$ cat config.mk
export PLATFORM = ihp-sg13g2
export DESIGN_NAME = serial_sub_nbit
export DESIGN_NICKNAME = d
export VERILOG_FILES = /design/src/rtl/serial_sub_pkg.sv /design/src/rtl/fs_1bit.sv /design/src/rtl/serial_sub_nbit.sv
export SDC_FILE = /design/constraint.sdc
export NUM_CORES = 1
export LEC_CHECK = 0
export BUFFER_PORTS_ARGS = -buffer_cell sg13g2_buf_4
export CORE_MARGIN = 35
export CORE_UTILIZATION = 50
export CTS_BUF_LIST = sg13g2_buf_8 sg13g2_buf_16
export CTS_CLUSTER_SIZE = 5
export DETAILED_ROUTE_END_ITERATION = 16
export PLACE_DENSITY = 0.73
export SLEW_MARGIN = 20
export SYNTH_ARGS = -nofsm -noshare
export SYNTH_HDL_FRONTEND = slang
export SYNTH_SLANG_ARGS = --single-unit
$ cat constraint.sdc
create_clock -name clk -period 0.85 [get_ports clk]
set_input_delay 0.1275 -clock clk [delete_from_list [all_inputs] [get_ports clk]]
set_output_delay 0.1275 -clock clk [all_outputs]
set_load 0.005 [all_outputs]
$ cat src/rtl/serial_sub_pkg.sv
// Shared definitions for the bit-serial subtractor: state encoding, default width
// and counter sizing.
package serial_sub_pkg;

   typedef enum logic [1:0] {
      StIdle  = 2'd0,
      StShift = 2'd1,
      StDone  = 2'd2
   } state_e;

   localparam int unsigned DefaultWidth = 8;

   function automatic int unsigned cnt_width(input int unsigned width);
      return (width < 2) ? 1 : $clog2(width);
   endfunction

endpackage

$ cat src/rtl/fs_1bit.sv
// Combinational 1-bit full subtractor: diff = i0 - i1 - bin, bout is the borrow out.
module fs_1bit (
   input  logic i0,
   input  logic i1,
   input  logic bin,
   output logic diff,
   output logic bout
);

   always_comb begin
      diff = i0 ^ i1 ^ bin;
      bout = (~i0 & i1) | (~(i0 ^ i1) & bin);
   end

endmodule

$ cat src/rtl/serial_sub_nbit.sv
// Bit-serial two's-complement subtractor: computes a - b LSB first through one
// fs_1bit cell and a registered borrow, with a start/done handshake.
module serial_sub_nbit
   import serial_sub_pkg::*;
#(
   parameter int unsigned WIDTH = DefaultWidth
) (
   input  logic             clk,
   input  logic             rst,
   input  logic             start,
   input  logic [WIDTH-1:0] a,
   input  logic [WIDTH-1:0] b,
   output logic             busy,
   output logic             done,
   output logic [WIDTH-1:0] diff,
   output logic             bout,
   output logic             ovf
);

   localparam int unsigned CntW = cnt_width(WIDTH);

   state_e            state_q, state_d;
   logic [CntW-1:0]   cnt_q, cnt_d;
   logic [WIDTH-1:0]  a_sh_q, a_sh_d;
   logic [WIDTH-1:0]  b_sh_q, b_sh_d;
   logic [WIDTH-1:0]  r_sh_q, r_sh_d;
   logic              borrow_q, borrow_d;
   logic              a_msb_q, a_msb_d;
   logic              b_msb_q, b_msb_d;
   logic [WIDTH-1:0]  diff_q, diff_d;
   logic              bout_q, bout_d;
   logic              ovf_q, ovf_d;
   logic              busy_q, busy_d;
   logic              done_q, done_d;

   logic fs_diff;
   logic fs_bout;

   fs_1bit u_fs (
      .i0   (a_sh_q[0]),
      .i1   (b_sh_q[0]),
      .bin  (borrow_q),
      .diff (fs_diff),
      .bout (fs_bout)
   );

   always_comb begin
      state_d  = state_q;
      cnt_d    = cnt_q;
      a_sh_d   = a_sh_q;
      b_sh_d   = b_sh_q;
      r_sh_d   = r_sh_q;
      borrow_d = borrow_q;
      a_msb_d  = a_msb_q;
      b_msb_d  = b_msb_q;
      diff_d   = diff_q;
      bout_d   = bout_q;
      ovf_d    = ovf_q;

      unique case (state_q)
         StIdle: begin
            if (start) begin
               a_sh_d   = a;
               b_sh_d   = b;
               a_msb_d  = a[WIDTH-1];
               b_msb_d  = b[WIDTH-1];
               borrow_d = 1'b0;
               cnt_d    = '0;
               state_d  = StShift;
            end
         end
         StShift: begin
            // Result bits enter at the MSB so that after WIDTH shifts bit 0 sits at r_sh[0].
            r_sh_d   = {fs_diff, r_sh_q[WIDTH-1:1]};
            a_sh_d   = a_sh_q >> 1;
            b_sh_d   = b_sh_q >> 1;
            borrow_d = fs_bout;
            cnt_d    = cnt_q + 1'b1;
            if (cnt_q == CntW'(WIDTH - 1)) begin
               state_d = StDone;
            end
         end
         StDone: begin
            diff_d  = r_sh_q;
            bout_d  = borrow_q;
            ovf_d   = (a_msb_q != b_msb_q) && (r_sh_q[WIDTH-1] != a_msb_q);
            state_d = StIdle;
         end
         default: state_d = StIdle;
      endcase

      busy_d = (state_d == StShift);
      done_d = (state_q == StDone);
   end

   always_ff @(posedge clk) begin
      if (rst) begin
         state_q  <= StIdle;
         cnt_q    <= '0;
         a_sh_q   <= '0;
         b_sh_q   <= '0;
         r_sh_q   <= '0;
         borrow_q <= 1'b0;
         a_msb_q  <= 1'b0;
         b_msb_q  <= 1'b0;
         diff_q   <= '0;
         bout_q   <= 1'b0;
         ovf_q    <= 1'b0;
         busy_q   <= 1'b0;
         done_q   <= 1'b0;
      end else begin
         state_q  <= state_d;
         cnt_q    <= cnt_d;
         a_sh_q   <= a_sh_d;
         b_sh_q   <= b_sh_d;
         r_sh_q   <= r_sh_d;
         borrow_q <= borrow_d;
         a_msb_q  <= a_msb_d;
         b_msb_q  <= b_msb_d;
         diff_q   <= diff_d;
         bout_q   <= bout_d;
         ovf_q    <= ovf_d;
         busy_q   <= busy_d;
         done_q   <= done_d;
      end
   end

   assign busy = busy_q;
   assign done = done_q;
   assign diff = diff_q;
   assign bout = bout_q;
   assign ovf  = ovf_q;

endmodule
==> impl_results.md, run 1 <==
* Clock Latency Late Sink at 0.17 ns
* Register area share after synthesis at 58.2%
* Leak Pwr at 136 nW
* WL/cell at 22.4 um
* R2R setup slack at -0.07 ns
* Startpoint Class: flip-flop
* PortBufs at 30
* Vias post-DR at 1694
* Number of nets in the layout at 339
* Drt via density at 5.24
* CTS Buf Count at 9
* Endpoints failing hold at 0
* Worst vdd ir at between 5 and 6 mV
* Total core area at 6740 sq um
* CTS tree: done
* Antenna-violating nets left at 0
* Area leader, netlist: dfrbpq_1
* Synth cell types at 23
* Final Skew at 0.00126 ns
* Placed Cells at 300
* Total grt overflow at 0
* DR iter-0 viols at 77
* Routability Congestion at 0.476
* Final setup violation count at 25
* Setup TNS at -0.969 ns
* Vias in the first global route at 1708
* Clk slew on worst S/H paths at 0.03 ns
* Post-synthesis cell count at about 210
* Max-fanout violation count at 0
* Highest Signal Layer: Metal4
* Share of cells above drive strength 1 at slightly above 30%
* Status: finished, violations left
* Cell Area, Synth at 3620 sq um
* Syn_area_per_cell at 17.1 sq um
* Worst Slack Setup Final at -0.0714 ns
* Final cycle utilization of the critical path at 108%
* DRC viols at 0
* Crit path DAT at approximately 0.94 ns
* Routed wire length at 7.24 mm
* Clock Tree Buf Depth at 2
* Critical Path RT at just under 0.9 ns
* Ranking of synthesized cells by area: dfrbpq_1, nand2_1, a21oi_1
* Die X at around 160 um
* First-pass detailed-route iteration total at 4
* Max Transition Viols Final at 0
* Synthesis Warnings at 1
* Synth Register Bits at 43
* Critical path capture point type: flip-flop
* Area growth, synth to finish at 42.5%
* I/O pins at 31
* Die area at 24000 sq um
* WL Metal2 at 4.23 mm
* Total global-route track usage at 4.11%
* Initial Util at 53.6%
* Power Density at 890 nW/um^2
* Initial antenna violation count at 0
* Hpwl dp at between 5 and 6 mm
* Worst min-delay path class: primary input to flip-flop
* Fill cell count at 308
* Worst hold margin at 0.116 ns
* Routed wire length on Metal4 at approximately 200 um
* Number of tapcells at 0
* RSZ-0062 raised after global routing: yes
* Critical setup path kind: flip-flop to flip-flop
* Failing checks: negative setup slack
* Max-cap viol count at 0
* Clock Sinks at 43
* Top-area cell type share of the netlist area at 58.2%
* Diodes inserted at 0
* Metal3 wire len at 2.80 mm
* Crit-path max FO at 6
* Rel. slew slack at 93.0%
* Row cnt at 21
* Fmax at roughly 1100 MHz
* Fin crit period at 0.921 ns
* Largest net degree at the start of global routing at 9
* Die H at 155 um
* H-Tree Depth at 3
* First-pass GRT wire length at 10.9 mm
* Fin cells at 323
* Clock root buffer: buf_8
* Tightest Pin Transition at 0.176 ns
synth_stat cells:
cell type,instances
buf_4,1
inv_4,1
buf_1,6
dfrbpq_1,43
nand3_1,1
buf_2,5
nor2_2,2
a21oi_1,39
nand2b_1,4
inv_1,16
nand4_1,1
xnor2_1,2
nor2b_1,2
nand3b_1,1
nor3_1,3
buf_8,3
and3_1,1
nor2_1,7
a22oi_1,1
a221oi_1,15
tiehi,1
o21ai_1,4
nand2_1,53
worst max-delay path, stage by stage (launching register included):
cell and delay (ns):
dfrbpq_2 0.20, buf_8 0.08, inv_8 0.02, nor2_2 0.13, buf_8 0.12, a21oi_2 0.06
a221oi_1 0.15
report_power, final:
part           internal [mW]  total [mW]  switching (mW)
sequential              2.83        2.88          0.0413
clock                  0.795        1.31           0.513
combinational          0.210       0.408           0.197
total                   3.84        4.59           0.752
layout by cell type (no fill, tap or decap):
| master | Yosys | layout |
|---|---|---|
| buf_1 | 6 | 21 |
| nand4_1 | 1 | 1 |
| inv_1 | 16 | 20 |
| o21ai_1 | 4 | 4 |
| dfrbpq_2 | 0 | 2 |
| buf_8 | 3 | 22 |
| buf_2 | 5 | 4 |
| buf_4 | 1 | 31 |
| xnor2_1 | 2 | 2 |
| and3_1 | 1 | 1 |
| nand3_1 | 1 | 1 |
| buf_16 | 0 | 1 |
| a21oi_1 | 39 | 16 |
| a221oi_1 | 15 | 15 |
| nor2_1 | 7 | 6 |
| nand2b_1 | 4 | 4 |
| tiehi | 1 | 43 |
| nor2_2 | 2 | 3 |
| dfrbpq_1 | 43 | 41 |
| inv_8 | 0 | 1 |
| a22oi_1 | 1 | 1 |
| nand2_1 | 53 | 43 |
| nand2_2 | 0 | 10 |
| nor3_1 | 3 | 3 |
| nor2b_1 | 2 | 2 |
| a21oi_2 | 0 | 23 |
| inv_2 | 0 | 1 |
| nand3b_1 | 1 | 1 |
layer usage:
layer | track usage (%) | up-vias
Metal1 | - | 928
Metal2 | 11.2 | 731
Metal3 | 5.81 | 35
Metal4 | 0 | 0
Metal5 | 0 | -
path summary, 6_finish.rpt:
kind,endpoint,cells after the start,start
setup / recovery,a_sh_q[6],6,busy
hold / removal,a_msb_q,2,rst
setup reg to reg,a_sh_q[6],6,busy
hold reg to reg,diff[0],2,r_sh_q[0]
area by class of cell:
cell class | instances | area, sq um | area share [%]
multi-input cells | 136 | 1400 | 27.1
tie cells | 43 | 312 | 6.05
flip-flops and latches | 43 | 2110 | 40.9
clock buffers | 9 | 212 | 4.12
inverters | 17 | 107 | 2.08
clock inverters | 5 | 27.2 | 0.528
repair buffers | 70 | 991 | 19.2
flip-flops by register name, indices dropped and copies added (netlist names):
| name | flops |
|---|---|
| a_msb_q | 1 |
| a_sh_q | 8 |
| b_msb_q | 1 |
| b_sh_q | 8 |
| borrow_q | 1 |
| bout | 1 |
| busy | 1 |
| cnt_q | 3 |
| diff | 8 |
| done | 1 |
| ovf | 1 |
| r_sh_q | 8 |
| state_q | 1 |
through the flow:
stage	worst slack (ns)	power (mW)	cell area, sq um	util [%]
after floorplan	0.0274	3.06	3920	-
after global placement	-0.0212	3.18	4510	66.9
after detailed placement	-0.126	3.19	4510	66.9
after CTS	-0.0460	4.55	4910	72.8
after global routing	-0.114	4.72	5160	76.5
final	-0.0714	4.59	5160	76.5
timing repair:
action	in CTS	in global routing
hold buffers	0	0
pin swaps	12	25
setup endpoints to repair	21	35
resized for setup	18	38
setup buffers	6	3
kinds of logic after synthesis:
group           count (synthesis)  synth area share (%)
compound gates                 59                  17.1
simple gates                   75                  16.1
xor+xnor                        2                 0.802
other cells                     1                 0.201
buf+inv                        32                  7.52
flops                          43                  58.2
No activity file was read; power rests on OpenSTA's default activity.
==> run 2, diff against run 1 <==
PLACE_DENSITY = 0.76   (was 0.73)
==> run 2 against run 1 <==
Compared with the run above: the flow still finishes with violations (negative setup slack); highest routed layer unchanged; global-route usage fell by 0.22 points; clock skew barely moved; sequential power about the same; total power down 1.6%; largest cell class unchanged; final cell count stayed put; clock power about the same; register-to-register slack barely moved; non-clock buffer count did not move; worst hold slack better by 0.015 ns; routed wire length down 5.6%; design area decreased by 3.3%.
==> impl_results.md, run 2 (synthesized netlist as in run 1, its figures left out) <==
* Power Density at around 910 nW/um^2
* Register Area at 2110 sq um
* Final setup violation count at 11
* Fmax at between 1000 and 1500 MHz
* DR iter-0 viols at 70
* First-pass detailed-route iteration total at 4
* Area growth, synth to finish at 37.9%
* Clock Sinks at 43
* Total Power at 4.52 mW
* Vias post-DR at 1661
* I/O pins at 31
* RSZ-0062 raised after global routing: yes
* Crit path DAT at 0.93 ns
* Total global-route track usage at 3.89%
* CTS tree: done
* Routed wire length on Metal4 at between 200 and 250 um
* Row cnt at 21
* Largest net degree at the start of global routing at 9
* H-Tree Depth at 3
* Die area at around 24000 sq um
* Metal3 wire len at 2.65 mm
* Clock Tree Buf Depth at 2
* First-pass GRT wire length at 10.3 mm
* Share of cells above drive strength 1 at 26.6%
* Rel. slew slack at a little over nine tenths
* DRC viols at 0
* Routability Congestion at 0.474
* Clk slew on worst S/H paths at 0.03 ns
* WL Metal2 at approximately 4.0 mm
* Critical Path RT at 0.87 ns
* WL/cell at 21.2 um
* Multi-input gate area at between 1000 and 1500 sq um
* Diodes inserted at 0
* PortBufs at 30
* Initial Util at 53.6%
* Die H at 155 um
* Die X at 155 um
* Most frequent cells in the layout: nand2_1, tiehi, dfrbpq_1
* Critical setup path kind: flip-flop to flip-flop
* Fill cell count at approximately 300
* CTS Buf Count at 9
* Number of tapcells at 0
* Total grt overflow at 0
* Max-fanout violation count at 0
* Vias in the first global route at ~1700
* Routed wire length at 6.84 mm
* Number of nets in the layout at 339
* Endpoints failing hold at 0
* CTS Hold Buffers Added at 0
* Pre-CTS setup slack at -0.0729 ns
* Critical path capture point type: flip-flop
* Clock root buffer: buf_8
* Worst Slack Setup Final at -0.0656 ns
* Fin crit period at 0.916 ns
* Antenna-violating nets left at 0
* Startpoint Class: flip-flop
* Drt via density at 5.14
* Status: finished, violations left
* Worst min-delay path class: primary input to flip-flop
* Hpwl dp at 5.05 mm
* Clock Latency Late Sink at approximately 0.17 ns
* Leak Pwr at 146 nW
* Max Transition Viols Final at 0
* Max-cap viol count at 0
* Commonest non-fill, non-tap cell in the layout: nand2_1
* Worst hold margin at 0.131 ns
* Tightest Pin Transition at around 0.14 ns
* Final Skew at 0.00152 ns
* Crit-path max FO at 8
* Initial antenna violation count at 0
* Worst vdd ir at slightly below 9 mV
* Failing checks: negative setup slack
* Final cycle utilization of the critical path at 108%
* Total core area at 6740 sq um
run 2: cell count changes in the layout (fill, tap and decap cells not counted):
| cell | before | now |
|---|---|---|
| a21oi_1 | 16 | 27 |
| a21oi_2 | 23 | 12 |
| buf_1 | 21 | 15 |
| buf_16 | 1 | 0 |
| buf_2 | 4 | 14 |
| buf_4 | 31 | 32 |
| buf_8 | 22 | 18 |
| inv_4 | 0 | 1 |
| inv_8 | 1 | 0 |
| nand2_1 | 43 | 51 |
| nand2_2 | 10 | 2 |
| nand2b_1 | 4 | 3 |
| nand2b_2 | 0 | 1 |
run 2: layout make-up:
| cell class | count | area share, % |
|---|---|---|
| Multi-Input combinational cell | 136 | 26.3 |
| Clock inverter | 5 | 0.546 |
| Tie cell | 43 | 6.26 |
| Timing Repair Buffer | 70 | 18.3 |
| Inverter | 17 | 2.00 |
| Sequential cell | 43 | 42.3 |
| Clock buffer | 9 | 4.26 |
run 2: power by group:
part           switching, mW  internal, mW  total, mW
Combinational          0.175         0.176      0.351
Clock                  0.504         0.794       1.30
Sequential            0.0349          2.83       2.87
Total                  0.714          3.80       4.52
run 2: worst max-delay path, cell delays in order, from the launching register on:
cell      delay, ns
dfrbpq_2       0.19
buf_2          0.08
inv_4          0.03
nor2_2         0.10
buf_8          0.12
a21oi_2        0.07
a221oi_1       0.17
run 2: path summary, 6_finish.rpt:
check                 start        end  slack (ns)  cells past startpoint
hold / removal         b[0]  b_sh_q[0]        0.13                      3
setup / recovery       busy  a_sh_q[1]       -0.07                      6
hold reg to reg   r_sh_q[0]    diff[0]        0.29                      2
setup reg to reg       busy  a_sh_q[1]       -0.07                      6
run 2: layer usage:
metal	part of all wire, %	vias up	track usage [%]
Metal1	-	929	-
Metal2	58	700	10.3
Metal3	39	32	5.72
Metal4	3.1	0	0
Metal5	0	-	0
run 2: what timing repair did:
item                                    CTS  global route
gates resized for setup                  11            23
pin swaps                                 8            12
setup buffers                             8             5
endpoints found under the hold margin     0             0
gates cloned                              0             0
endpoints found under the setup margin   29            39
run 2: per-stage QoR:
stage               cells  cell area, sq um  TNS (ns)  util [%]
floorplan             254              3920         0         -
global placement      299              4500    -0.117      66.8
detailed placement    299              4500    -0.691      66.8
CTS                   319              4850    -0.375      71.9
global route          323              4990     -1.37      74.0
finish                323              4990    -0.290      74.0
